The PDK used here is IHP SG13G2 with a modified .lib file: the timing, capacitance and power values were changed, while the .lef, .gds and wire RC files are unchanged. All results below are for the modified .lib, and differ from what the original PDK gives.

**src/rtl/pixel_channel_serializer_if.sv**
```systemverilog
// rtl/pixel_channel_serializer_if.sv - pixel-in / channel-beat-out bus bundle
interface pixel_channel_serializer_if #(
   parameter int W   = 8,
   parameter int NCH = 3
);
   localparam int CW = (NCH > 1) ? $clog2(NCH) : 1;

   logic [NCH*W-1:0] pix_data;
   logic             pix_valid;
   logic             pix_ready;
   logic [NCH-1:0]   chan_mask;
   logic [W-1:0]     out_data;
   logic [CW-1:0]    out_chan;
   logic             out_last;
   logic             out_valid;
   logic             out_ready;
   logic [15:0]      drop_cnt;

   // Environment side: offers pixels, accepts beats.
   modport master (
      output pix_data, pix_valid, chan_mask, out_ready,
      input  pix_ready, out_data, out_chan, out_last, out_valid, drop_cnt
   );

   // Serializer side.
   modport slave (
      input  pix_data, pix_valid, chan_mask, out_ready,
      output pix_ready, out_data, out_chan, out_last, out_valid, drop_cnt
   );
endinterface

```
**src/rtl/pixel_channel_serializer.sv**
```systemverilog
// rtl/pixel_channel_serializer.sv - splits a packed pixel into masked per-channel beats
module pixel_channel_serializer #(
   parameter int W        = 8,
   parameter int NCH      = 3,
   parameter int CH_ORDER = 0
) (
   input  logic                        clk,
   input  logic                        rst,
   pixel_channel_serializer_if.slave   bus
);
   localparam int CW = (NCH > 1) ? $clog2(NCH) : 1;

   typedef enum logic {IDLE, SEND} state_t;

   state_t           state;
   logic [NCH*W-1:0] pix_q;
   logic [NCH-1:0]   rem_q;      // enabled channels not yet presented
   logic [W-1:0]     out_data_q;
   logic [CW-1:0]    out_chan_q;
   logic             out_last_q;
   logic             out_valid_q;
   logic [15:0]      drop_q;

   logic             pix_ready;
   logic             accept;
   logic [W-1:0]     ch_new [NCH];
   logic [W-1:0]     ch_held [NCH];
   logic [CW-1:0]    new_idx, rem_idx;
   logic [NCH-1:0]   new_rest, rem_rest;

   // First enabled channel of a mask in the configured transmit order.
   function automatic logic [CW-1:0] pick(input logic [NCH-1:0] m);
      logic [CW-1:0] idx;
      idx = '0;
      if (CH_ORDER == 0) begin
         for (int k = NCH - 1; k >= 0; k--)
            if (m[k]) idx = CW'(k);
      end else begin
         for (int k = 0; k < NCH; k++)
            if (m[k]) idx = CW'(k);
      end
      return idx;
   endfunction

   // A new pixel fits when idle, or when the final beat of the current one leaves now.
   assign pix_ready = ~rst & ((state == IDLE) | (out_valid_q & bus.out_ready & out_last_q));
   assign accept    = bus.pix_valid & pix_ready;

   // Unpack incoming and latched pixels, and find the next channel for each source.
   always_comb begin
      for (int k = 0; k < NCH; k++) begin
         ch_new[k]  = bus.pix_data[k*W +: W];
         ch_held[k] = pix_q[k*W +: W];
      end
      new_idx  = pick(bus.chan_mask);
      rem_idx  = pick(rem_q);
      new_rest = bus.chan_mask & ~(NCH'(1) << new_idx);
      rem_rest = rem_q & ~(NCH'(1) << rem_idx);
   end

   // IDLE/SEND sequencing with registered beat outputs and the drop counter.
   always_ff @(posedge clk) begin
      if (rst) begin
         state       <= IDLE;
         pix_q       <= '0;
         rem_q       <= '0;
         out_data_q  <= '0;
         out_chan_q  <= '0;
         out_last_q  <= 1'b0;
         out_valid_q <= 1'b0;
         drop_q      <= '0;
      end else if (accept) begin
         pix_q <= bus.pix_data;
         if (|bus.chan_mask) begin
            state       <= SEND;
            out_valid_q <= 1'b1;
            out_chan_q  <= new_idx;
            out_data_q  <= ch_new[new_idx];
            out_last_q  <= (new_rest == '0);
            rem_q       <= new_rest;
         end else begin
            state       <= IDLE;
            out_valid_q <= 1'b0;
            rem_q       <= '0;
            if (drop_q != 16'hFFFF) drop_q <= drop_q + 16'd1;
         end
      end else if (state == SEND && bus.out_ready) begin
         if (out_last_q) begin
            state       <= IDLE;
            out_valid_q <= 1'b0;
         end else begin
            out_chan_q <= rem_idx;
            out_data_q <= ch_held[rem_idx];
            out_last_q <= (rem_rest == '0);
            rem_q      <= rem_rest;
         end
      end
   end

   assign bus.pix_ready = pix_ready;
   assign bus.out_data  = out_data_q;
   assign bus.out_chan  = out_chan_q;
   assign bus.out_last  = out_last_q;
   assign bus.out_valid = out_valid_q;
   assign bus.drop_cnt  = drop_q;
endmodule

```
**src/flat_wrapper.sv**
```systemverilog
// flat-port wrapper written by rule: the top's interface ports become plain ports
module pixel_channel_serializer_flat 
#(
   parameter int W        = 8,
   parameter int NCH      = 3,
   parameter int CH_ORDER = 0
)
  (clk, rst, bus_pix_data, bus_pix_valid, bus_chan_mask, bus_out_ready, bus_pix_ready, bus_out_data, bus_out_chan, bus_out_last, bus_out_valid, bus_drop_cnt);
  pixel_channel_serializer_if #(.W(W), .NCH(NCH)) bus_i ();
  input  logic clk;
  input  logic rst;
  input wire logic [$bits(bus_i.pix_data)-1:0] bus_pix_data;
  input wire logic [$bits(bus_i.pix_valid)-1:0] bus_pix_valid;
  input wire logic [$bits(bus_i.chan_mask)-1:0] bus_chan_mask;
  input wire logic [$bits(bus_i.out_ready)-1:0] bus_out_ready;
  output wire logic [$bits(bus_i.pix_ready)-1:0] bus_pix_ready;
  output wire logic [$bits(bus_i.out_data)-1:0] bus_out_data;
  output wire logic [$bits(bus_i.out_chan)-1:0] bus_out_chan;
  output wire logic [$bits(bus_i.out_last)-1:0] bus_out_last;
  output wire logic [$bits(bus_i.out_valid)-1:0] bus_out_valid;
  output wire logic [$bits(bus_i.drop_cnt)-1:0] bus_drop_cnt;
  assign bus_i.pix_data = bus_pix_data;
  assign bus_i.pix_valid = bus_pix_valid;
  assign bus_i.chan_mask = bus_chan_mask;
  assign bus_i.out_ready = bus_out_ready;
  assign bus_pix_ready = bus_i.pix_ready;
  assign bus_out_data = bus_i.out_data;
  assign bus_out_chan = bus_i.out_chan;
  assign bus_out_last = bus_i.out_last;
  assign bus_out_valid = bus_i.out_valid;
  assign bus_drop_cnt = bus_i.drop_cnt;
  pixel_channel_serializer #(.W(W), .NCH(NCH), .CH_ORDER(CH_ORDER)) u_core (.clk(clk), .rst(rst), .bus(bus_i));
endmodule
```
**config.mk**
```make
export PLATFORM = ihp-sg13g2
export DESIGN_NAME = pixel_channel_serializer_flat
export DESIGN_NICKNAME = d
export VERILOG_FILES = /design/src/rtl/pixel_channel_serializer_if.sv /design/src/rtl/pixel_channel_serializer.sv /design/src/flat_wrapper.sv
export SDC_FILE = /design/constraint.sdc
export NUM_CORES = 1
export LEC_CHECK = 0
export BUFFER_PORTS_ARGS = -buffer_cell sg13g2_buf_2
export CAP_MARGIN = 40
export CELL_PAD_IN_SITES_DETAIL_PLACEMENT = 0
export CELL_PAD_IN_SITES_GLOBAL_PLACEMENT = 2
export CORE_UTILIZATION = 33
export CTS_BUF_LIST = sg13g2_buf_2
export DETAILED_ROUTE_END_ITERATION = 8
export GPL_TIMING_DRIVEN = 0
export LIB_FILES = /design/modified/sg13g2_stdcell_typ_1p20V_25C.lib
export PLACE_DENSITY_LB_ADDON = 0.05
export SLEW_MARGIN = 20
export SYNTH_ARGS = -nofsm -noshare
export SYNTH_HDL_FRONTEND = slang
export SYNTH_SLANG_ARGS = --single-unit
export TNS_END_PERCENT = 20
```
**constraint.sdc**
```tcl
create_clock -name clk -period 0.8 [get_ports clk]
set_input_delay 0 -clock clk [delete_from_list [all_inputs] [get_ports clk]]
set_output_delay 0 -clock clk [all_outputs]
set_load 0.005 [all_outputs]
```
**ihp-sg13g2_excerpts/config.mk**
```make
# Excerpt of ihp-sg13g2/config.mk
# The design's config.mk overrides what is set with ?=.
export DONT_USE_CELLS += \
sg13g2_lgcp_1 \
sg13g2_sighold \
sg13g2_slgcp_1 \
sg13g2_dfrbp_2
export CORE_MARGIN ?= 17.5
export PLACE_DENSITY ?= 0.65
export MIN_ROUTING_LAYER    ?= Metal2
export MAX_ROUTING_LAYER    ?= Metal5
```
**ihp-sg13g2_excerpts/tech.lef**
```lef
# Excerpt of ihp-sg13g2/lef/sg13g2_tech.lef
LAYER Metal1
  TYPE ROUTING ;
  DIRECTION HORIZONTAL ;
  PITCH 0.42 ;
  WIDTH 0.16 ;
END Metal1
LAYER Metal2
  TYPE ROUTING ;
  DIRECTION VERTICAL ;
  PITCH 0.48 ;
  WIDTH 0.20 ;
END Metal2
LAYER Metal3
  TYPE ROUTING ;
  DIRECTION HORIZONTAL ;
  PITCH 0.42 ;
  WIDTH 0.20 ;
END Metal3
LAYER Metal4
  TYPE ROUTING ;
  DIRECTION VERTICAL ;
  PITCH 0.48 ;
  WIDTH 0.20 ;
END Metal4
LAYER Metal5
  TYPE ROUTING ;
  DIRECTION HORIZONTAL ;
  PITCH 0.42 ;
  WIDTH 0.20 ;
END Metal5
# Excerpt of ihp-sg13g2/lef/sg13g2_stdcell.lef
SITE CoreSite
  CLASS CORE ;
  SIZE 0.48 BY 3.78 ;
END CoreSite
```
**ihp-sg13g2_excerpts/setRC.tcl**
```tcl
# Excerpt of ihp-sg13g2/setRC.tcl
# kohm/um and pF/um, for estimates until the routed wires are extracted.
set_layer_rc -layer Metal2 -resistance 2.53519E-03 -capacitance 1.69121E-04
set_layer_rc -layer Metal3 -resistance 1.54329E-03 -capacitance 1.82832E-04
set_layer_rc -layer Metal4 -resistance 6.31424E-04 -capacitance 1.66454E-04
set_layer_rc -layer Metal5 -resistance 6.84051E-04 -capacitance 8.57431E-05
set_wire_rc -signal -resistance 2.07259E-03 -capacitance 1.73072E-04
set_wire_rc -clock -resistance 2.48603E-03 -capacitance 1.44812E-04
```
**ihp-sg13g2_excerpts/modified/cells.lib**
```liberty
/* modified .lib (not the original values) */
/* An excerpt, not the whole library; the values are the modified ones that the flow read. Cells:
   for some kinds of gate, the type with the most total area after synthesis of run 1. Some cells of
   the worst setup path after layout of run 1 are included. Some of that path's arcs have their
   delay table, with only the index points near the path's slews and loads. Of an arc's conditions,
   only those that set its delay on the path are kept. Further tables are examples, with their first
   few index points only. Everything else is left out. */
/* /design/modified/sg13g2_stdcell_typ_1p20V_25C.lib (modified) */
library (sg13g2_stdcell_typ_1p20V_25C) {
  delay_model : table_lookup;
  capacitive_load_unit (1,pf);
  leakage_power_unit : "1pW";
  time_unit : "1ns";
  voltage_unit : "1V";
  input_threshold_pct_fall : 50;
  input_threshold_pct_rise : 50;
  nom_voltage : 1.2;
  output_threshold_pct_fall : 50;
  output_threshold_pct_rise : 50;
  slew_lower_threshold_pct_fall : 20;
  slew_lower_threshold_pct_rise : 20;
  slew_upper_threshold_pct_fall : 80;
  slew_upper_threshold_pct_rise : 80;
  power_lut_template (POWER_7x7ds1) {
    variable_1 : input_transition_time;
    variable_2 : total_output_net_capacitance;
  }
  lu_table_template (TIMING_DELAY_7x7ds1) {
    variable_1 : input_net_transition;
    variable_2 : total_output_net_capacitance;
  }
  power_lut_template (passive_POWER_7x1ds1) {
    variable_1 : input_transition_time;
  }
  cell (sg13g2_a21oi_1) {
    area : 9.072;
    cell_leakage_power : 112.187;
    pin (Y) {
      direction : "output";
      function : "!((A1*A2)+B1)";
      max_capacitance : 0.3;
    }
    pin (A1) {
      direction : "input";
      capacitance : 0.00382768;
    }
    pin (A2) {
      direction : "input";
      capacitance : 0.00387285;
    }
    pin (B1) {
      direction : "input";
      capacitance : 0.00365543;
    }
  }
  cell (sg13g2_a221oi_1) {
    area : 14.5152;
    pin (Y) {
      direction : "output";
      function : "!((A1*A2)+(B1*B2)+C1)";
      max_capacitance : 0.3;
      timing () {
        related_pin : "B1";
        timing_sense : negative_unate;
        timing_type : combinational;
        when : "(A1 * !A2 * B2 * !C1)";
        cell_rise (TIMING_DELAY_7x7ds1) {
          index_1 ("0.0186, 0.0966");
          index_2 ("0.001, 0.0234, 0.039");
          values ( \
            "0.0782572, 0.24291, 0.355705", \
            "0.100126, 0.267279, 0.380564" \
          );
        }
      }
    }
    pin (A1) {
      direction : "input";
      capacitance : 0.00376752;
    }
    pin (A2) {
      direction : "input";
      capacitance : 0.00381314;
    }
    pin (B1) {
      direction : "input";
      capacitance : 0.00371415;
    }
    pin (B2) {
      direction : "input";
      capacitance : 0.00383615;
    }
    pin (C1) {
      direction : "input";
      capacitance : 0.00362699;
    }
  }
  cell (sg13g2_and4_1) {
    area : 14.5152;
    cell_leakage_power : 94.1836;
    pin (X) {
      direction : "output";
      function : "(A*B*C*D)";
      max_capacitance : 0.3;
      timing () {
        related_pin : "A";
        timing_sense : positive_unate;
        timing_type : combinational;
        cell_rise (TIMING_DELAY_7x7ds1) {
          index_1 ("0.0186, 0.0966, 0.174");
          index_2 ("0.001, 0.0234");
          values ( \
            "0.0568915, 0.098325", \
            "0.07193, 0.113707", \
            "0.0842125, 0.126447" \
          );
        }
      }
    }
    pin (A) {
      direction : "input";
      capacitance : 0.00258305;
    }
    pin (B) {
      direction : "input";
      capacitance : 0.00272041;
    }
    pin (C) {
      direction : "input";
      capacitance : 0.0027154;
    }
    pin (D) {
      direction : "input";
      capacitance : 0.00272407;
    }
  }
  cell (sg13g2_buf_1) {
    area : 7.2576;
    cell_leakage_power : 146.722;
    pin (X) {
      direction : "output";
      function : "A";
      max_capacitance : 0.3;
      timing () {
        related_pin : "A";
        timing_sense : positive_unate;
        timing_type : combinational;
        cell_rise (TIMING_DELAY_7x7ds1) {
          index_1 ("0.0186, 0.0966");
          index_2 ("0.001, 0.0234");
          values ( \
            "0.0273355, 0.0634233", \
            "0.0456359, 0.0820754" \
          );
        }
      }
    }
    pin (A) {
      direction : "input";
      capacitance : 0.00224076;
    }
  }
  cell (sg13g2_buf_2) {
    area : 9.072;
    pin (X) {
      direction : "output";
      function : "A";
      max_capacitance : 0.6;
      timing () {
        related_pin : "A";
        timing_sense : positive_unate;
        timing_type : combinational;
        cell_rise (TIMING_DELAY_7x7ds1) {
          index_1 ("0.0186, 0.0966, 0.174");
          index_2 ("0.001, 0.0468, 0.078");
          values ( \
            "0.0308376, 0.0694111, 0.0934819", \
            "0.0514296, 0.0905977, 0.114642", \
            "0.0647532, 0.104736, 0.128817" \
          );
        }
      }
    }
    pin (A) {
      direction : "input";
      capacitance : 0.00259307;
    }
  }
  cell (sg13g2_dfrbpq_1) {
    area : 48.9888;
    cell_leakage_power : 561.568;
    pin (Q) {
      direction : "output";
      function : "IQ";
      max_capacitance : 0.3;
    }
    pin (CLK) {
      direction : "input";
      capacitance : 0.00321283;
      internal_power () {
        rise_power (passive_POWER_7x1ds1) {
          index_1 ("0.0186, 0.0966");
          values ( \
            "0.0107154, 0.0103407" \
          );
        }
      }
    }
    pin (D) {
      direction : "input";
      capacitance : 0.00164676;
    }
    pin (RESET_B) {
      direction : "input";
      capacitance : 0.00590053;
    }
    ff (IQ,IQN) {
      clear : "RESET_B'";
      clocked_on : "CLK";
      next_state : "D";
    }
  }
  cell (sg13g2_dfrbpq_2) {
    area : 50.8032;
    pin (Q) {
      direction : "output";
      function : "IQ";
      max_capacitance : 0.6;
      timing () {
        related_pin : "CLK";
        timing_sense : non_unate;
        timing_type : rising_edge;
        cell_fall (TIMING_DELAY_7x7ds1) {
          index_1 ("0.0186, 0.0966, 0.174");
          index_2 ("0.001, 0.0468, 0.078");
          values ( \
            "0.0917378, 0.126043, 0.145325", \
            "0.112405, 0.146671, 0.165974", \
            "0.126328, 0.160591, 0.179897" \
          );
        }
      }
    }
    pin (CLK) {
      direction : "input";
      capacitance : 0.00322371;
    }
    pin (D) {
      direction : "input";
      capacitance : 0.001651;
    }
    pin (RESET_B) {
      direction : "input";
      capacitance : 0.00595164;
    }
    ff (IQ,IQN) {
      clear : "RESET_B'";
      clocked_on : "CLK";
      next_state : "D";
    }
  }
  cell (sg13g2_inv_1) {
    area : 5.4432;
    cell_leakage_power : 48.5125;
    pin (Y) {
      direction : "output";
      function : "!(A)";
      max_capacitance : 0.3;
      timing () {
        related_pin : "A";
        timing_sense : negative_unate;
        timing_type : combinational;
        cell_rise (TIMING_DELAY_7x7ds1) {
          index_1 ("0.0186, 0.0966");
          index_2 ("0.001, 0.0234, 0.039");
          values ( \
            "0.0111049, 0.0458443, 0.069194", \
            "0.02151, 0.0687847, 0.0930647" \
          );
        }
      }
    }
    pin (A) {
      direction : "input";
      capacitance : 0.00309685;
    }
  }
  cell (sg13g2_mux2_1) {
    area : 18.144;
    cell_leakage_power : 266.046;
    pin (X) {
      direction : "output";
      function : "(!S*A0)+(S*A1)";
      max_capacitance : 0.3;
      timing () {
        related_pin : "A0";
        timing_sense : positive_unate;
        timing_type : combinational;
        cell_rise (TIMING_DELAY_7x7ds1) {
          index_1 ("0.0186, 0.0966");
          index_2 ("0.001, 0.0234");
          values ( \
            "0.049768, 0.0942547", \
            "0.0721395, 0.116836" \
          );
        }
      }
    }
    pin (A0) {
      direction : "input";
      capacitance : 0.0035313;
    }
    pin (A1) {
      direction : "input";
      capacitance : 0.00366345;
    }
    pin (S) {
      direction : "input";
      capacitance : 0.00641389;
    }
  }
  cell (sg13g2_nand2_1) {
    area : 7.2576;
    cell_leakage_power : 109.682;
    pin (Y) {
      direction : "output";
      function : "!(A*B)";
      max_capacitance : 0.3;
      internal_power () {
        related_pin : "B";
        rise_power (POWER_7x7ds1) {
          index_1 ("0.0186, 0.0966, 0.174");
          index_2 ("0.001, 0.0234, 0.039");
          values ( \
            "0.00266623, 0.00286789, 0.00283415", \
            "0.00245771, 0.00268182, 0.00268893", \
            "0.00261673, 0.00259753, 0.00264826" \
          );
        }
      }
    }
    pin (A) {
      direction : "input";
      capacitance : 0.0026262;
    }
    pin (B) {
      direction : "input";
      capacitance : 0.00271009;
    }
  }
  cell (sg13g2_nand2_2) {
    area : 10.8864;
    pin (Y) {
      direction : "output";
      function : "!(A*B)";
      max_capacitance : 0.6;
      timing () {
        related_pin : "A";
        timing_sense : negative_unate;
        timing_type : combinational;
        cell_rise (TIMING_DELAY_7x7ds1) {
          index_1 ("0.0186, 0.0966");
          index_2 ("0.001, 0.0468");
          values ( \
            "0.0188092, 0.0797577", \
            "0.0358541, 0.119004" \
          );
        }
      }
    }
    pin (A) {
      direction : "input";
      capacitance : 0.00508837;
    }
    pin (B) {
      direction : "input";
      capacitance : 0.00519895;
    }
  }
  cell (sg13g2_nor2b_1) {
    area : 9.072;
    cell_leakage_power : 140.679;
    pin (Y) {
      direction : "output";
      function : "!(A+!B_N)";
      max_capacitance : 0.3;
      timing () {
        related_pin : "A";
        timing_sense : negative_unate;
        timing_type : combinational;
        cell_rise (TIMING_DELAY_7x7ds1) {
          index_1 ("0.0186, 0.0966, 0.174");
          index_2 ("0.001, 0.0234, 0.039");
          values ( \
            "0.0264915, 0.126066, 0.193692", \
            "0.0436906, 0.15252, 0.220232", \
            "0.0529622, 0.177602, 0.246382" \
          );
        }
      }
    }
    pin (A) {
      direction : "input";
      capacitance : 0.00266037;
    }
    pin (B_N) {
      direction : "input";
      capacitance : 0.002062;
    }
  }
  cell (sg13g2_o21ai_1) {
    area : 9.072;
    cell_leakage_power : 150.702;
    pin (Y) {
      direction : "output";
      function : "!((A1+A2)*B1)";
      max_capacitance : 0.3;
      timing () {
        related_pin : "A1";
        timing_sense : negative_unate;
        timing_type : combinational;
        cell_rise (TIMING_DELAY_7x7ds1) {
          index_1 ("0.0186, 0.0966, 0.174");
          index_2 ("0.001, 0.0234");
          values ( \
            "0.043447, 0.145358", \
            "0.0619764, 0.166421", \
            "0.0740246, 0.184447" \
          );
        }
      }
      internal_power () {
        related_pin : "B1";
        rise_power (POWER_7x7ds1) {
          index_1 ("0.0186, 0.0966");
          index_2 ("0.001, 0.0234");
          values ( \
            "0.00233029, 0.00303695", \
            "0.00211926, 0.00271218" \
          );
        }
      }
    }
    pin (A1) {
      direction : "input";
      capacitance : 0.00431558;
    }
    pin (A2) {
      direction : "input";
      capacitance : 0.00427597;
    }
    pin (B1) {
      direction : "input";
      capacitance : 0.00410833;
    }
  }
  cell (sg13g2_or3_1) {
    area : 12.7008;
    cell_leakage_power : 74.373;
    pin (X) {
      direction : "output";
      function : "(A+B+C)";
      max_capacitance : 0.3;
      timing () {
        related_pin : "A";
        timing_sense : positive_unate;
        timing_type : combinational;
        cell_rise (TIMING_DELAY_7x7ds1) {
          index_1 ("0.0186, 0.0966");
          index_2 ("0.001, 0.0234, 0.039");
          values ( \
            "0.0322782, 0.0660985, 0.0879535", \
            "0.052721, 0.0867385, 0.108574" \
          );
        }
      }
    }
    pin (A) {
      direction : "input";
      capacitance : 0.00282771;
    }
    pin (B) {
      direction : "input";
      capacitance : 0.00275512;
    }
    pin (C) {
      direction : "input";
      capacitance : 0.00261936;
    }
  }
  cell (sg13g2_tiehi) {
    area : 7.2576;
    cell_leakage_power : 42.3883;
    pin (L_HI) {
      direction : "output";
      function : "1";
    }
  }
  cell (sg13g2_xnor2_1) {
    area : 14.5152;
    cell_leakage_power : 118.808;
    pin (Y) {
      direction : "output";
      function : "!(A^B)";
      max_capacitance : 0.3;
      timing () {
        related_pin : "A";
        timing_sense : non_unate;
        timing_type : combinational;
        cell_rise (TIMING_DELAY_7x7ds1) {
          index_1 ("0.0186, 0.0966");
          index_2 ("0.001, 0.0234");
          values ( \
            "0.0293739, 0.100664", \
            "0.0442464, 0.118035" \
          );
        }
      }
    }
    pin (A) {
      direction : "input";
      capacitance : 0.00697102;
    }
    pin (B) {
      direction : "input";
      capacitance : 0.0063095;
    }
  }
}
```
Results with the modified .lib:
The excerpt's cells in the synthesized netlist of run 1 --
Instances and area:
- dfrbpq_1 | number 54, area 2645.4 µm²
- o21ai_1 | number 41, area 372.0 µm²
- nand2_1 | number 49, area 355.6 µm²
- a21oi_1 | number 37, area 335.7 µm²
- buf_1 | number 22, area 159.7 µm²
- a221oi_1 | number 10, area 145.2 µm²
- inv_1 | number 26, area 141.5 µm²
- nor2b_1 | number 13, area 117.9 µm²
- and4_1 | number 5, area 72.6 µm²
- xnor2_1 | number 5, area 72.6 µm²
- mux2_1 | number 2, area 36.3 µm²
- or3_1 | number 1, area 12.7 µm²
- buf_2 | number 1, area 9.1 µm²
- tiehi | number 1, area 7.3 µm²
- other types (14) | number 91, area 915.9 µm²
- all cells | number 358, area 5399.3 µm²

Slew, load and delay along the final worst setup path of run 1 --
Loads are pin plus wire capacitance. Wire resistance can move a delay away from a plain table lookup.
Start of the path: path type register to register, clock arrival at the launching flip-flop 0.1410 ns
Arcs:
- dfrbpq_2 | timing arc CLK->Q, edge in and out rise->fall, input wire delay 0.0000 ns, input transition 0.0496 ns, fanout 4, output load 0.0234 pF, cell delay 0.1166 ns, arrival at the output 0.2576 ns
- nand2_2 | timing arc A->Y, edge in and out fall->rise, input wire delay 0.0002 ns, input transition 0.0266 ns, fanout 3, output load 0.0172 pF, cell delay 0.0428 ns, arrival at the output 0.3006 ns
- a21o_2 | timing arc A1->X, edge in and out rise->rise, input wire delay 0.0002 ns, input transition 0.0420 ns, fanout 3, output load 0.0200 pF, cell delay 0.1062 ns, arrival at the output 0.4070 ns
- buf_1 | timing arc A->X, edge in and out rise->rise, input wire delay 0.0006 ns, input transition 0.0461 ns, fanout 3, output load 0.0130 pF, cell delay 0.0530 ns, arrival at the output 0.4606 ns
- buf_2 | timing arc A->X, edge in and out rise->rise, input wire delay 0.0001 ns, input transition 0.0338 ns, fanout 8, output load 0.0358 pF, cell delay 0.0639 ns, arrival at the output 0.5246 ns
- buf_1 | timing arc A->X, edge in and out rise->rise, input wire delay 0.0003 ns, input transition 0.0451 ns, fanout 3, output load 0.0154 pF, cell delay 0.0567 ns, arrival at the output 0.5816 ns
- buf_2 | timing arc A->X, edge in and out rise->rise, input wire delay 0.0002 ns, input transition 0.0390 ns, fanout 8, output load 0.0529 pF, cell delay 0.0791 ns, arrival at the output 0.6609 ns
- nand2_2 | timing arc A->Y, edge in and out rise->fall, input wire delay 0.0011 ns, input transition 0.0627 ns, fanout 1, output load 0.0098 pF, cell delay 0.0563 ns, arrival at the output 0.7184 ns
- a221oi_1 | timing arc B1->Y, edge in and out fall->rise, input wire delay 0.0001 ns, input transition 0.0434 ns, fanout 1, output load 0.0043 pF, cell delay 0.1096 ns, arrival at the output 0.8281 ns
End of the path: arrival time 0.8281 ns, required time 0.8664 ns, slack 0.0383 ns

Results with the modified .lib:
==> run_summary.xml, run 1 <==
<?xml version="1.0" encoding="UTF-8"?>
<metrics>
  <group name="timing">
    <metric name="final.setup_skew" unit="ps">4.79</metric>
    <metric name="maxSlewHeadroom" unit="%">90.7</metric>
    <metric name="fanout_violations" unit="">0</metric>
    <metric name="unrepaired_setup_endpoints_after_global_routing" unit="">yes</metric>
    <metric name="final-max-slew-violation-count" unit="">0</metric>
    <metric name="worst-slew-pin-transition" unit="ps">233</metric>
    <metric name="hold_violations" unit="">0</metric>
    <metric name="final_min_period_over_clock_period" unit="%">95.2</metric>
    <metric name="setup_total_negative_slack" unit="ps">0</metric>
    <metric name="fmax" unit="MHz">1310</metric>
    <metric name="timing.final.crit_period" unit="ps">762</metric>
    <metric name="fin_hold_ws" unit="ps">44.6</metric>
    <metric name="finalSetupViolations" unit="">0</metric>
  </group>
  <group name="route">
    <metric name="routed_wire_length_per_instance" unit="microns">25.6</metric>
    <metric name="routed_wirelength" unit="microns">13800</metric>
    <metric name="detail_route.vias_per_cell" unit="">5.44</metric>
    <metric name="count_of_vias_placed_by_the_detailed_router" unit="">2929</metric>
    <metric name="drt_iter0_markers" unit="">71</metric>
    <metric name="post_detailed_route_drc_marker_count" unit="">0</metric>
    <metric name="final_antenna_net_count" unit="">0</metric>
    <metric name="first_pass_iteration_count_of_the_detailed_router" unit="">4</metric>
  </group>
  <group name="logic_synthesis">
    <metric name="synth.lib_cells_used.distinct" unit="">28</metric>
    <metric name="combinational_family_with_the_most_area_after_synthesis" unit="">simple AND/OR/NAND/NOR gates</metric>
    <metric name="synth_compound_gate_area_share" unit="%">19.1</metric>
    <metric name="yosys_register_bits" unit="">54</metric>
    <metric name="synth_area_leaders" unit="">sg13g2_dfrbpq_1 49%, sg13g2_o21ai_1 6.9%, sg13g2_nand2_1 6.6%</metric>
    <metric name="synth_xor_area_share" unit="%">1.34</metric>
    <metric name="postSynth.topFlopCell" unit="">sg13g2_dfrbpq_1</metric>
    <metric name="synthDominantCellAreaShare" unit="%">49.0</metric>
    <metric name="synth_simple_gate_area_share" unit="%">24.0</metric>
    <metric name="synth_warnings" unit="">1</metric>
    <metric name="syn_area_per_cell" unit="sq um">15.1</metric>
    <metric name="synth_mux_area_share" unit="%">0.672</metric>
    <metric name="leading_area_contributor_after_synthesis" unit="">sg13g2_dfrbpq_1</metric>
    <metric name="ys_top_cells_by_count" unit="">54 x sg13g2_dfrbpq_1, 49 x sg13g2_nand2_1, 41 x sg13g2_o21ai_1, 37 x sg13g2_a21oi_1, 26 x sg13g2_inv_1</metric>
    <metric name="synth_seq_area_share" unit="%">49.0</metric>
    <metric name="synthesis.instances" unit="">358</metric>
    <metric name="netlist_area" unit="sq mm">0.00540</metric>
    <metric name="yosysMostFrequentCell" unit="">sg13g2_dfrbpq_1</metric>
  </group>
  <group name="flow_run">
    <metric name="maxCapViolations" unit="">0</metric>
  </group>
  <group name="placement">
    <metric name="detailedPlacementHpwl" unit="microns">10400</metric>
    <metric name="io_buffers" unit="">59</metric>
    <metric name="placedInstanceArea" unit="sq mm">0.00649</metric>
    <metric name="gp_routability_congestion" unit="">0.490</metric>
  </group>
  <group name="power">
    <metric name="p_leak" unit="nW">452</metric>
    <metric name="power.density_cell_area" unit="mW/mm^2">740</metric>
    <metric name="cell_internal_pwr" unit="mW">4.22</metric>
    <metric name="share_comb_of_total_power" unit="%">13.0</metric>
    <metric name="netSwitchingFraction" unit="%">20.3</metric>
    <metric name="switching_power" unit="mW">1.08</metric>
    <metric name="pwr-share-clk" unit="%">16.4</metric>
    <metric name="seq_power_share" unit="%">70.5</metric>
    <metric name="ir_drop" unit="mV">14.8</metric>
  </group>
  <group name="clocking">
    <metric name="worst_setup_hold_path_clk_slew" unit="ps">50</metric>
    <metric name="numCtsBuffers" unit="">9</metric>
    <metric name="cts_tree" unit="">done</metric>
    <metric name="cts-root-buf" unit="">sg13g2_buf_2</metric>
    <metric name="cts.path.max_buffers" unit="">2</metric>
    <metric name="numClockSinks" unit="">54</metric>
    <metric name="htreeDepth" unit="">3</metric>
    <metric name="clkLatencyLatePin" unit="ps">140</metric>
  </group>
  <group name="grt">
    <metric name="global_route.overflow_total" unit="">0</metric>
    <metric name="track_usage" unit="%">7.13</metric>
    <metric name="antenna_found_initial" unit="">0</metric>
    <metric name="wire_length_of_the_first_global_routing_pass" unit="microns">20900</metric>
    <metric name="first_global_vias" unit="">3228</metric>
    <metric name="largest_net_degree_at_the_start_of_global_routing" unit="">9</metric>
  </group>
  <group name="worst_setup_path">
    <metric name="cp.required" unit="ps">870</metric>
    <metric name="critical_path.startpoint_type" unit="">flip-flop</metric>
    <metric name="critical_path_peak_fanout" unit="">8</metric>
    <metric name="arrival" unit="ps">830</metric>
    <metric name="setup.worst_path.class" unit="">reg -&gt; reg</metric>
    <metric name="setup.worst_path.end_class" unit="">flip-flop</metric>
  </group>
  <group name="final_layout">
    <metric name="nets" unit="">569</metric>
    <metric name="layout.cell_area.non_filler" unit="sq mm">0.00716</metric>
    <metric name="area.growth.synth_to_final" unit="%">32.6</metric>
    <metric name="antenna_cells_inserted" unit="">0</metric>
    <metric name="post_route_cells_drive_above_1_share" unit="%">18.0</metric>
  </group>
  <group name="floorplanning">
    <metric name="initial_core_util" unit="%">34.0</metric>
    <metric name="dieArea" unit="sq mm">0.0265</metric>
    <metric name="placeableCoreArea" unit="sq mm">0.0159</metric>
    <metric name="std_cell_rows" unit="">33</metric>
    <metric name="die_h" unit="microns">163</metric>
    <metric name="n_tap_cell" unit="">0</metric>
    <metric name="ios" unit="">60</metric>
    <metric name="die_w" unit="microns">163</metric>
  </group>
  <group name="hold_path">
    <metric name="min_path_type" unit="">in -&gt; reg</metric>
  </group>
  <group name="run_status">
    <metric name="outcome" unit="">finished, final reports clean</metric>
  </group>
</metrics>
[cell usage in the layout (no fill, tap or decap), drive strengths merged]
cell type / netlist / final
a221oi: 10 / 10
a21oi: 39 / 39
nor3: 8 / 8
buf: 23 / 122
nand2b: 23 / 23
inv: 26 / 28
nand4: 3 / 3
and4: 5 / 5
a21o: 4 / 4
nand2: 49 / 49
tiehi: 1 / 54
nor2b: 13 / 13
a22oi: 9 / 9
mux2: 2 / 2
dlygate4sd3: 0 / 26
nor2: 12 / 12
or3: 1 / 1
and2: 2 / 2
dfrbpq: 54 / 54
nand3b: 8 / 8
xnor2: 5 / 5
nor4: 6 / 6
nand3: 13 / 13
or2: 1 / 1
o21ai: 41 / 41
[per-layer routing]
| layer | GRT usage (%) | wire length (microns) | vias up |
|---|---|---|---|
| Metal5 | 0 | 0 | - |
| Metal4 | 0 | 164 | 0 |
| Metal3 | 13.3 | 7120 | 28 |
| Metal1 | - | - | 1583 |
| Metal2 | 15.3 | 6470 | 1318 |
[sequential cells by signal, indices dropped and copies added, names as in the netlist]
| name | flops |
|---|---|
| u_core.state | 1 |
| u_core.bus.out_data | 8 |
| u_core.bus.out_last | 1 |
| u_core.pix_q | 24 |
| u_core.bus.drop_cnt | 16 |
| u_core.rem_q | 2 |
| u_core.bus.out_chan | 2 |
[stage by stage]
stage	instances	total power, mW	setup slack, ps	utilization (%)
6_report	538	5.30	38.3	45.1
5_1_grt	538	5.51	-6.44	45.1
4_1_cts	535	5.33	5.40	44.7
3_5_place_dp	493	4.38	-196	40.9
3_3_place_gp	470	4.35	-160	39.8
2_1_floorplan	411	4.12	32.2	-
[logic make-up after synthesis]
kind of cell	count (synthesis)
AOI/OAI and AO/OA	103
xor gates and xnor gates	5
buffers and inverters	49
DFF	54
muxes	2
other	1
and+or+nand+nor	144
[worst paths after layout]
path	end	slack, ps	cells after the start	start
worst max-delay path	u_core.bus.out_data[5]$_SDFFE_PP0P_	40	8	u_core.bus.out_last$_SDFFE_PP0P_
worst min-delay path	u_core.rem_q[2]$_SDFFE_PP0P_	40	4	bus_chan_mask[2]
worst min register to register	u_core.bus.out_data[3]$_SDFFE_PP0P_	180	2	u_core.bus.out_data[3]$_SDFFE_PP0P_
worst max register to register	u_core.bus.out_data[5]$_SDFFE_PP0P_	40	8	u_core.bus.out_last$_SDFFE_PP0P_
[power groups by stage]
| stage | combinational [mW] | sequential (mW) | clock, mW |
|---|---|---|---|
| after floorplan | 0.351 | 3.77 | 0 |
| after global placement | 0.569 | 3.78 | 0 |
| after detailed placement | 0.593 | 3.78 | 0 |
| after CTS | 0.683 | 3.73 | 0.914 |
| after global routing | 0.768 | 3.74 | 1.01 |
| final | 0.691 | 3.74 | 0.870 |
[worst max-delay path, cell delays in order, from the launching register on]
cell and delay, ps:
sg13g2_dfrbpq_2 120, sg13g2_nand2_2 40, sg13g2_a21o_2 110, sg13g2_buf_1 50, sg13g2_buf_2 60, sg13g2_buf_1 60
sg13g2_buf_2 80, sg13g2_nand2_2 60, sg13g2_a221oi_1 110
[what timing repair did]
item                                    in CTS  in global routing
hold buffers                                26                  0
pin swaps                                    3                  6
resized for setup                           14                 10
endpoints found under the hold margin       26                  0
setup buffers                                5                  3
endpoints found under the setup margin      44                 26
[layout make-up]
cell class              count  area (sq um)
plain buffers              23           169
clock buffers               9          81.6
clock inverters             2          10.9
fillers                  1023          8710
inverters                  26           142
multi-input cells         254          2480
flip-flops and latches     54          2650
tie cells                  54           392
repair buffers            116          1240
No activity file was read; power rests on OpenSTA's default activity.
==> inputs of run 2 (changes only) <==
--- a/config.mk
+++ b/config.mk
@@ -10,7 +10,7 @@
 export CELL_PAD_IN_SITES_DETAIL_PLACEMENT = 0
 export CELL_PAD_IN_SITES_GLOBAL_PLACEMENT = 2
 export CORE_UTILIZATION = 33
-export CTS_BUF_LIST = sg13g2_buf_2
+export CTS_BUF_LIST = sg13g2_buf_4
 export DETAILED_ROUTE_END_ITERATION = 8
 export GPL_TIMING_DRIVEN = 0
 export LIB_FILES = /design/modified/sg13g2_stdcell_typ_1p20V_25C.lib
Results with the modified .lib:
==> run 2 against run 1 <==
Against the previous run:
- die area unchanged
- sequential share of layout area up 0.075 points
- fmax up 0.99%
- total power up 3.5%
- largest cell class unchanged
- highest routed layer unchanged
==> run_summary.xml, run 2 (same netlist as run 1, synthesis figures left out) <==
<?xml version="1.0" encoding="UTF-8"?>
<metrics>
  <group name="power">
    <metric name="p_leak" unit="nW">452</metric>
    <metric name="ir_drop" unit="mV">8.28</metric>
    <metric name="power.density_cell_area" unit="mW/mm^2">767</metric>
  </group>
  <group name="clocking">
    <metric name="numCtsBuffers" unit="">9</metric>
    <metric name="cts-root-buf" unit="">sg13g2_buf_4</metric>
    <metric name="htreeDepth" unit="">3</metric>
    <metric name="worst_setup_hold_path_clk_slew" unit="ps">30</metric>
    <metric name="cts_tree" unit="">done</metric>
    <metric name="clkLatencyLatePin" unit="ps">120</metric>
    <metric name="cts.path.max_buffers" unit="">2</metric>
    <metric name="numClockSinks" unit="">54</metric>
  </group>
  <group name="final_layout">
    <metric name="post_route_cells_drive_above_1_share" unit="%">18.2</metric>
    <metric name="antenna_cells_inserted" unit="">0</metric>
    <metric name="layout.cell_area.non_filler" unit="sq mm">0.00714</metric>
    <metric name="max_flop_register" unit="">u_core.pix_q</metric>
    <metric name="most-common-layout-cells" unit="">68 x sg13g2_buf_2, 54 x sg13g2_tiehi, 52 x sg13g2_dfrbpq_1, 47 x sg13g2_nand2_1, 41 x sg13g2_o21ai_1</metric>
    <metric name="nets" unit="">565</metric>
    <metric name="layout_commonest_cell" unit="">sg13g2_buf_2</metric>
    <metric name="area.growth.synth_to_final" unit="%">32.3</metric>
    <metric name="number_of_non_filler_instances_in_the_completed_layout" unit="">534</metric>
    <metric name="layout.filler_cells" unit="">1024</metric>
    <metric name="largest_reg_flops" unit="">24</metric>
  </group>
  <group name="route">
    <metric name="first_pass_iteration_count_of_the_detailed_router" unit="">4</metric>
    <metric name="wl_metal2" unit="microns">6340</metric>
    <metric name="wl_metal4" unit="microns">186</metric>
    <metric name="routed_wirelength" unit="microns">13600</metric>
    <metric name="wl_metal3" unit="microns">7070</metric>
    <metric name="final_antenna_net_count" unit="">0</metric>
    <metric name="maxUsedRoutingLayer" unit="">Metal4</metric>
    <metric name="routed_wire_length_per_instance" unit="microns">25.5</metric>
    <metric name="detail_route.vias_per_cell" unit="">5.40</metric>
    <metric name="count_of_vias_placed_by_the_detailed_router" unit="">2886</metric>
    <metric name="post_detailed_route_drc_marker_count" unit="">0</metric>
    <metric name="drt_iter0_markers" unit="">90</metric>
  </group>
  <group name="worst_setup_path">
    <metric name="setup.worst_path.end_class" unit="">flip-flop</metric>
    <metric name="cp.required" unit="ps">860</metric>
    <metric name="critical_path.max_stage_delay" unit="ps">130</metric>
    <metric name="arrival" unit="ps">810</metric>
    <metric name="critical_path_peak_fanout" unit="">8</metric>
    <metric name="cpLargestDelayFamily" unit="">compound AO/OA/AOI/OAI gates</metric>
    <metric name="critical_path.startpoint_type" unit="">flip-flop</metric>
    <metric name="crit_chain" unit="">nand2_2 -&gt; a21o_2 -&gt; buf_1 -&gt; buf_2 -&gt; buf_1 -&gt; buf_2 -&gt; o21ai_1 -&gt; o21ai_1 -&gt; inv_1</metric>
    <metric name="setup.worst_path.class" unit="">reg -&gt; reg</metric>
    <metric name="critical_path.slowest_cell" unit="">sg13g2_a21o_2</metric>
    <metric name="critical_path.startpoint" unit="">u_core.bus.out_last$_SDFFE_PP0P_</metric>
    <metric name="wp_buf_inv" unit="">5</metric>
    <metric name="rr_startpoint" unit="">u_core.bus.out_last$_SDFFE_PP0P_</metric>
  </group>
  <group name="grt">
    <metric name="largest_net_degree_at_the_start_of_global_routing" unit="">9</metric>
    <metric name="first_global_vias" unit="">3202</metric>
    <metric name="track_usage" unit="%">7.05</metric>
    <metric name="antenna_found_initial" unit="">0</metric>
    <metric name="global_route.overflow_total" unit="">0</metric>
    <metric name="wire_length_of_the_first_global_routing_pass" unit="microns">20700</metric>
  </group>
  <group name="run_status">
    <metric name="outcome" unit="">finished, final reports clean</metric>
  </group>
  <group name="floorplanning">
    <metric name="die_w" unit="microns">163</metric>
    <metric name="die_h" unit="microns">163</metric>
    <metric name="dieArea" unit="sq mm">0.0265</metric>
    <metric name="n_tap_cell" unit="">0</metric>
    <metric name="std_cell_rows" unit="">33</metric>
    <metric name="placeableCoreArea" unit="sq mm">0.0159</metric>
    <metric name="ios" unit="">60</metric>
    <metric name="initial_core_util" unit="%">34.0</metric>
  </group>
  <group name="timing">
    <metric name="maxSlewHeadroom" unit="%">91.2</metric>
    <metric name="hold_violations" unit="">0</metric>
    <metric name="final_critical_path_setup_slack" unit="ps">45.8</metric>
    <metric name="worst-slew-pin-transition" unit="ps">222</metric>
    <metric name="fmax" unit="MHz">1330</metric>
    <metric name="final.setup_skew" unit="ps">2.39</metric>
    <metric name="final_min_period_over_clock_period" unit="%">94.3</metric>
    <metric name="unrepaired_setup_endpoints_after_global_routing" unit="">yes</metric>
    <metric name="final-max-slew-violation-count" unit="">0</metric>
    <metric name="timing.final.crit_period" unit="ps">754</metric>
    <metric name="fanout_violations" unit="">0</metric>
    <metric name="setup_total_negative_slack" unit="ps">0</metric>
    <metric name="finalSetupViolations" unit="">0</metric>
  </group>
  <group name="flow_run">
    <metric name="maxCapViolations" unit="">0</metric>
  </group>
  <group name="hold_path">
    <metric name="min_path_type" unit="">in -&gt; reg</metric>
    <metric name="hold_path_startpoint" unit="">bus_pix_data[18]</metric>
  </group>
  <group name="placement">
    <metric name="gp_routability_congestion" unit="">0.490</metric>
    <metric name="placedInstanceArea" unit="sq mm">0.00649</metric>
    <metric name="detailedPlacementHpwl" unit="microns">10400</metric>
    <metric name="preCtsSetupSlack" unit="ps">-196</metric>
    <metric name="io_buffers" unit="">59</metric>
    <metric name="place.detailed.instances" unit="">493</metric>
  </group>
</metrics>
[run 2: layout make-up]
cell class	instances	area (sq um)	share of cell area (%)
buffer	23	169	2.36
inverter	26	142	1.98
clock inverter	2	10.9	0.152
sequential	54	2650	37.1
multi-input combinational	254	2480	34.7
timing repair buffer	112	1170	16.4
clock buffer	9	131	1.83
tie	54	392	5.49
[run 2: worst min-delay path: stages]
cell and delay, ps:
sg13g2_buf_2 40, sg13g2_nand2_1 30, sg13g2_a21oi_1 40
[run 2: repair_timing]
item	CTS	global route
setup endpoints to repair	43	26
setup buffers	5	3
hold buffers	21	1
endpoints found under the hold margin	21	1
pin swaps	3	6
gates resized for setup	13	11
[run 2: per-layer routing]
layer,vias to the layer above,GRT usage (%)
Metal5,-,0
Metal4,0,0
Metal3,19,13.2
Metal2,1295,15.2
Metal1,1572,-
[run 2: final timing paths]
| check | endpoint | depth (start not counted) | slack, ps |
|---|---|---|---|
| max reg2reg | u_core.bus.out_chan[1]$_SDFFE_PP0P_ | 9 | 50 |
| max | u_core.bus.out_chan[1]$_SDFFE_PP0P_ | 9 | 50 |
| min reg2reg | u_core.bus.out_data[3]$_SDFFE_PP0P_ | 2 | 180 |
| min | u_core.pix_q[18]$_SDFFE_PP0P_ | 3 | 7 |
[run 2: through the flow]
stage          hold slack (ps)  power [mW]  util, %
2_1_floorplan             66.7        4.12        -
3_3_place_gp               107        4.35     39.8
3_5_place_dp               110        4.38     40.9
4_1_cts                 0.0280        5.52     44.4
5_1_grt                   1.94        5.71     45.0
6_report                  7.30        5.48     45.0
[run 2: report_power, final]
part	switching, mW	internal (mW)	total [mW]
Combinational	0.378	0.303	0.681
Clock	0.654	0.392	1.05
Sequential	0.0473	3.71	3.76
